File: config.mk
export PLATFORM = ihp-sg13g2
export DESIGN_NAME = fetch_queue
export DESIGN_NICKNAME = d
export VERILOG_FILES = /design/src/rtl/fetch_queue.sv
export SDC_FILE = /design/constraint.sdc
export NUM_CORES = 2
export LEC_CHECK = 0
export ABC_CLOCK_PERIOD_IN_PS = 1300
export BUFFER_PORTS_ARGS = -buffer_cell sg13g2_buf_4
export CELL_PAD_IN_SITES_DETAIL_PLACEMENT = 2
export CELL_PAD_IN_SITES_GLOBAL_PLACEMENT = 2
export CORE_AREA = 35 35 538 541
export DETAILED_ROUTE_END_ITERATION = 6
export DIE_AREA = 0 0 573 576
export PLACE_DENSITY = 0.78
export SLEW_MARGIN = 25
export SYNTH_ARGS = -nofsm -noshare
export SYNTH_HDL_FRONTEND = slang
export SYNTH_SLANG_ARGS = --single-unit
File: constraint.sdc
create_clock -name clk -period 1.3 [get_ports clk]
set_clock_uncertainty 0.05 [all_clocks]
set_input_delay 0.26 -clock clk [delete_from_list [all_inputs] [get_ports clk]]
set_output_delay 0.26 -clock clk [all_outputs]
set_load 0.05 [all_outputs]
File: src/rtl/fetch_queue.sv
// Decoupling instruction queue between fetch and decode: compacts 2-wide fetch
// bundles into a circular buffer and presents up to two in-order entries per cycle.
module fetch_queue #(
  parameter int DEPTH      = 8,
  parameter int INST_WIDTH = 32,
  parameter int ADDR_WIDTH = 32,
  parameter int GHR_BITS   = 8
) (
  input  logic                  clk,
  input  logic                  rst_n,
  input  logic                  flush,
  input  logic [1:0]            in_inst_valid,
  input  logic [ADDR_WIDTH-1:0] in_inst_addr_0,
  input  logic [ADDR_WIDTH-1:0] in_inst_addr_1,
  input  logic [INST_WIDTH-1:0] in_inst_0,
  input  logic [INST_WIDTH-1:0] in_inst_1,
  input  logic                  in_pred_taken_0,
  input  logic                  in_pred_taken_1,
  input  logic [ADDR_WIDTH-1:0] in_pred_target_0,
  input  logic [ADDR_WIDTH-1:0] in_pred_target_1,
  input  logic [GHR_BITS-1:0]   in_pred_hist_0,
  input  logic [GHR_BITS-1:0]   in_pred_hist_1,
  output logic                  fetch_stall,
  input  logic                  dec_ready,
  output logic [1:0]            out_valid,
  output logic [ADDR_WIDTH-1:0] out_inst_addr_0,
  output logic [ADDR_WIDTH-1:0] out_inst_addr_1,
  output logic [INST_WIDTH-1:0] out_inst_0,
  output logic [INST_WIDTH-1:0] out_inst_1,
  output logic                  out_pred_taken_0,
  output logic                  out_pred_taken_1,
  output logic [ADDR_WIDTH-1:0] out_pred_target_0,
  output logic [ADDR_WIDTH-1:0] out_pred_target_1,
  output logic [GHR_BITS-1:0]   out_pred_hist_0,
  output logic [GHR_BITS-1:0]   out_pred_hist_1
);

  localparam int PTR_W = $clog2(DEPTH);
  localparam int CNT_W = PTR_W + 1;
  localparam int ENT_W = 2 * ADDR_WIDTH + INST_WIDTH + 1 + GHR_BITS;

  logic [ENT_W-1:0] storage [DEPTH];
  logic [PTR_W-1:0] head;
  logic [PTR_W-1:0] tail;
  logic [CNT_W-1:0] count;
  logic [PTR_W-1:0] head_nx;
  logic [PTR_W-1:0] tail_nx;
  logic [1:0]       n_enq;
  logic [1:0]       n_deq;
  logic [CNT_W-1:0] free;
  logic [ENT_W-1:0] ent_0;
  logic [ENT_W-1:0] ent_1;
  logic [ENT_W-1:0] wr_0;

  function automatic logic [1:0] popcnt2(input logic [1:0] v);
    return {1'b0, v[0]} + {1'b0, v[1]};
  endfunction

  assign ent_0 = {in_inst_addr_0, in_inst_0, in_pred_taken_0, in_pred_target_0, in_pred_hist_0};
  assign ent_1 = {in_inst_addr_1, in_inst_1, in_pred_taken_1, in_pred_target_1, in_pred_hist_1};
  // A lone slot-1 instruction is compacted into the tail position.
  assign wr_0    = in_inst_valid[0] ? ent_0 : ent_1;
  assign head_nx = head + PTR_W'(1);
  assign tail_nx = tail + PTR_W'(1);

  assign n_enq     = popcnt2(in_inst_valid);
  assign out_valid = {count >= CNT_W'(2), count >= CNT_W'(1)};
  assign n_deq     = dec_ready ? popcnt2(out_valid) : 2'd0;

  // Stall from count alone leaves room for the bundle presented now plus one in flight.
  assign free        = CNT_W'(DEPTH) - count;
  assign fetch_stall = free < CNT_W'(4);

  assign {out_inst_addr_0, out_inst_0, out_pred_taken_0, out_pred_target_0, out_pred_hist_0} =
    storage[head];
  assign {out_inst_addr_1, out_inst_1, out_pred_taken_1, out_pred_target_1, out_pred_hist_1} =
    storage[head_nx];

  always_ff @(posedge clk) begin
    if (!flush && in_inst_valid != 2'b00) begin
      storage[tail] <= wr_0;
      if (in_inst_valid == 2'b11) begin
        storage[tail_nx] <= ent_1;
      end
    end
  end

  always_ff @(posedge clk or negedge rst_n) begin
    if (!rst_n) begin
      head  <= '0;
      tail  <= '0;
      count <= '0;
    end else if (flush) begin
      head  <= '0;
      tail  <= '0;
      count <= '0;
    end else begin
      head  <= head + PTR_W'(n_deq);
      tail  <= tail + PTR_W'(n_enq);
      count <= count + CNT_W'(n_enq) - CNT_W'(n_deq);
    end
  end

  a_no_overflow: assert property (@(posedge clk) disable iff (!rst_n || flush)
    int'(n_enq) <= DEPTH - int'(count) + int'(n_deq));

endmodule

Yosys cells after proc, flatten, opt, wreduce, memory -nomap -nowiden
Memories as Yosys holds them, arrays and structs flattened. Index checks and enable logic that the tools add are counted.

Word-level logic and storage cells: 30. Memories: 1. Bits of input ports: 216. Output and inout bits: 213. Register bits: 10. Memory bits (writable): 840.

Muxes and demuxes: 10. Reduce and logical (&&, ||, !) cells: 3. $lt $le $gt $ge: 3. Equality and inequality tests: 1. Add/subtract/negate cells: 9.

Memory list: storage (words 8, width 105, rd ports 2, clocked after memory_dff 0, wr ports 2, RTL line 42) `logic [ENT_W-1:0] storage [DEPTH];`.

Operators with widths (count): $mux 105 (1); $add 3x1->3 const B (2); $add 3x2->3 (2); $mux 3 (2); $mux 1 (5); $add 1x1->2 (2); $add 4x2->4 (1); $ge 4x1->1 const B (1); $ge 4x2->1 const B (1); $lt 4x3->1 const B (1); $mux 4 (1); $sub 4x2->4 (1); $sub 4x4->4 const A (1); $eq 2x2->1 const B (1); $mux 2 (1); $reduce_bool 2->1 (1); $logic_and 1x1->1 (1); $logic_not 1->1 (1).

Depth between registers and ports, before layout
Depth after elaboration: 5. Mapped depth: 10.

Worst setup path before layout
Ideal clock, no wire load.

Path type: register to output. Start: register head[1]. End: output port out_inst_0[16]. Data required time: 0.990 ns. Arrival time: 1.291 ns. Stages on the path, launching flop included: 8. Path buffers: 5. Slack: -0.301 ns. Path through: dfrbpq_1 > buf_2 > buf_4 > buf_4 > buf_4 > buf_4 > mux4_1 > o21ai_1.

Word-level cells in the longest chain between the ends: 1.

Ends and longest elaborated chain: from (decl) (RTL line 43) `logic [PTR_W-1:0] head;`; from (signal assigned) (RTL line 98) `head <= head + PTR_W'(n_deq);`; $mem_v2 8x105; to (decl) (RTL line 28) `output logic [INST_WIDTH-1:0] out_inst_0,`.

Every way passes these cells.

Worst setup path in the final report
Start: register head[1]. End: output port out_pred_target_0[9].

Word-level cells in the longest chain between the ends: 1.

Ends and longest elaborated chain: $mem_v2 8x105; to (decl) (RTL line 32) `output logic [ADDR_WIDTH-1:0] out_pred_target_0,`.

Every way passes these cells.

==> metrics.cfg <==
[status]
status = complete, but fails checks
violations = max-fanout violations, negative setup slack

[drt]
via_count = 55609
wl_metal3_um = 159100
wl_metal2_um = 222200
drt_iter0_drc = 4879
wl_metal4_um = 31950
drtAntennaViolNets = 0
dr.pass1.iters = 6
via_per_inst = 7.386
wl_um = 413500
post_drt_wl_per_cell_um = 54.92
drc = 0

[layout]
nNetsFinal = 7741
drive_gt1_share_pct = 26.25
area_growth_pct = 48.89
final_common_cell = dfrbpq_1
nFillCells = 13865
n_antenna_cell = 0
final_cell_mix = dfrbpq_1 (841), tiehi (840), o21ai_1 (827)
final_area_um2 = 142100

[yosys]
synth_xor_area_share_pct = 0.1065
netlist_area_um2 = 95450
yosys_warnings = 1
syn_avg_cell_area_um2 = 18.13
synthDominantAreaCellType = dfrbpq_1
synthSimpleGateAreaFrac_pct = 3.537
synth-compound-area-share_pct = 17.34
synthTopCellsByArea = dfrbpq_1 (44%), mux2_1 (14%), mux4_1 (8.5%), o21ai_1 (7.9%), a22oi_1 (7.5%)
synthMuxAreaShare_pct = 22.82
netlist.area_leader.share_pct = 43.64
yosysSeqAreaShare_pct = 43.64
ys_types = 34
syn_inst = 5264
synth_comb_area_leader = multiplexers
ys_ff_latch = 850

[power]
swShare_pct = 31.88
power_density_nw_per_um2 = 916.6
p_seq_share_pct = 44.3
p_switching_uw = 41530
internal_power_uw = 88730
p_leak_uw = 8.504
peakVddDrop_uv = 36310
clkPwrFrac_pct = 18.4
power_frac_comb_pct = 37.3

[clock_tree]
worstSkewPairLatency_ns = 0.39
cts_tree = done
clk_pin_slew_worst_paths_ns = 0.03
cts-buffers-inserted = 124
clock_path_buffers = 3
clock_sinks = 850
clockRootBuffer = buf_16
htree_levels = 4

[timing]
finalHoldViolCount = 0
fin_setup_tns_ns = -266.06
fmax_mhz = 503.6
setup_violations = 1054
worst_slack_ns = -0.6858
layout_worst_path_cycle_share_pct = 152.8
drv_fanout = 1
slew_viol_final = 0
slew_headroom_pct = 86.95
worstMarginPinSlew_ns = 0.3271
rsz0062_at_grt = true
period_minus_slack_ns = 1.986

[placed_design]
io_buffers = 428
routabilityCongestion = 0.5188
place.detailed.hpwl_um = 241100
dpl-instance-area_um2 = 118300

[hold_path]
hp-start = in_inst_addr_1[31]
hold-path-cell-count = 4
hold_class = input pin to register
hold_path_end = storage[2][104]$_DFFE_PP_

[floorplanning]
tap_cells = 0
ios = 429
die_y_um = 576
chipWidth_um = 573
initial_core_util_pct = 37.78
num_rows = 133
coreArea_um2 = 252700
design.die.area_um2 = 330000

[critical_path]
r2r_end = storage[3][13]$_DFFE_PP_
r2r-start = tail[0]$_DFF_PN0_
crit_fanout = 8
required_ns = 0.99
reg2reg_setup_slack_ns = -0.32
worst_setup_path_end_kind = output port
rr_worst_depth = 10
crit_arrival_ns = 1.68
crit_type = register to output port
critPathLaunchType = register

[grt]
grt_pass1_wl_um = 500000
grt_pass1_vias = 53105
grt_max_degree = 17
grtUsageTotal_pct = 13.35
antenna_found_initial = 0
grt.overflow.total = 0

[flow_run]
maxCapViolCount = 0

-- area by class of cell --
| cell class | count | area (um2) | share of cell area, % |
|---|---|---|---|
| tie cells | 840 | 6096 | 4.290 |
| clock buffers | 130 | 5897 | 4.149 |
| flip-flops and latches | 850 | 41660 | 29.31 |
| repair buffers | 1967 | 41980 | 29.54 |
| multi-input cells | 3099 | 42990 | 30.25 |
| inverters | 643 | 3505 | 2.466 |
-- per-stage QoR --
stage | power [uW] | worst slack, ns | utilization, % | cells | hold WS [ns]
2_1_floorplan | 79280 | -0.1518 | - | 6103 | 0.2252
3_5_place_dp | 93720 | -0.5645 | 46.82 | 7112 | 0.2387
3_3_place_gp | 91620 | -0.5790 | 46.79 | 7103 | 0.2374
6_report | 130300 | -0.6858 | 56.25 | 7529 | 0.1436
4_1_cts | 121900 | -0.7474 | 53.06 | 7366 | 0.03730
5_1_grt | 133900 | -0.9392 | 56.25 | 7529 | 0.04667
-- what timing repair did --
item,CTS,global route
setup endpoints to repair,1050,1050
gates resized for setup,946,673
endpoints found under the hold margin,3,0
setup buffers,132,207
pin swaps,97,157
hold buffers,1,0
-- flip-flops by register name, summed over array words and instances, names as in the netlist --
register,cells
tail,3
storage,840
count,4
head,3
-- worst max-delay path, cell delays in order, from the launching register on --
cell      delay [ns]
dfrbpq_2        0.23
buf_16          0.11
buf_16          0.09
buf_16          0.09
buf_16          0.09
buf_16          0.08
o21ai_1         0.18
mux4_1          0.27
buf_8           0.12
-- layer usage --
| metal | global-route usage, % | part of all wire, % |
|---|---|---|
| Metal3 | 19.52 | 38 |
| Metal4 | 0.8294 | 7.7 |
| Metal2 | 34.44 | 54 |
| Metal5 | 0 | 0.055 |
-- cells in the mapped netlist, drive strengths merged --
cell type  number
dfrbpq        850
tiehi           1
nor4            6
mux2          753
nand2b          5
mux4          213
nand3           1
a221oi          1
o21ai         827
nand3b          1
xor2            3
nand2         173
or2             7
or3             1
xnor2           4
nor2b           2
nor2          192
inv           643
buf           671
and2           23
and4            1
and3            2
nor3           17
a21oi         210
a22oi         657
-- kinds of logic (layout without fill, tap and decap cells) --
logic type	after synthesis	after routing
AOI/OAI and AO/OA	1695	1695
muxes	966	966
other	1	840
and+or+nand+nor	431	431
buffers and inverters	1314	2740
DFF	850	850
xor gates and xnor gates	7	7
-- power by group through the flow --
stage,registers [uW],clock network (uW),logic [uW]
3_5_place_dp,56300,0,37500
5_1_grt,58300,24600,51000
6_report,57700,24000,48600
3_3_place_gp,55700,0,36000
4_1_cts,56200,23000,42700
2_1_floorplan,54100,0,25200
-- how the worst max path moves through the flow --
stage	start	endpoint	slack, ns	depth (start not counted)
after floorplan	head[1]$_DFF_PN0_	out_inst_0[16]	-0.15	7
after global placement	head[1]$_DFF_PN0_	out_pred_hist_1[7]	-0.58	8
after detailed placement	head[1]$_DFF_PN0_	out_pred_hist_1[7]	-0.56	8
after CTS	head[1]$_DFF_PN0_	out_inst_1[30]	-0.75	8
after global routing	head[1]$_DFF_PN0_	out_inst_addr_1[19]	-0.94	9
final	head[1]$_DFF_PN0_	out_pred_target_0[9]	-0.69	8
No activity file was read; power rests on OpenSTA's default activity.
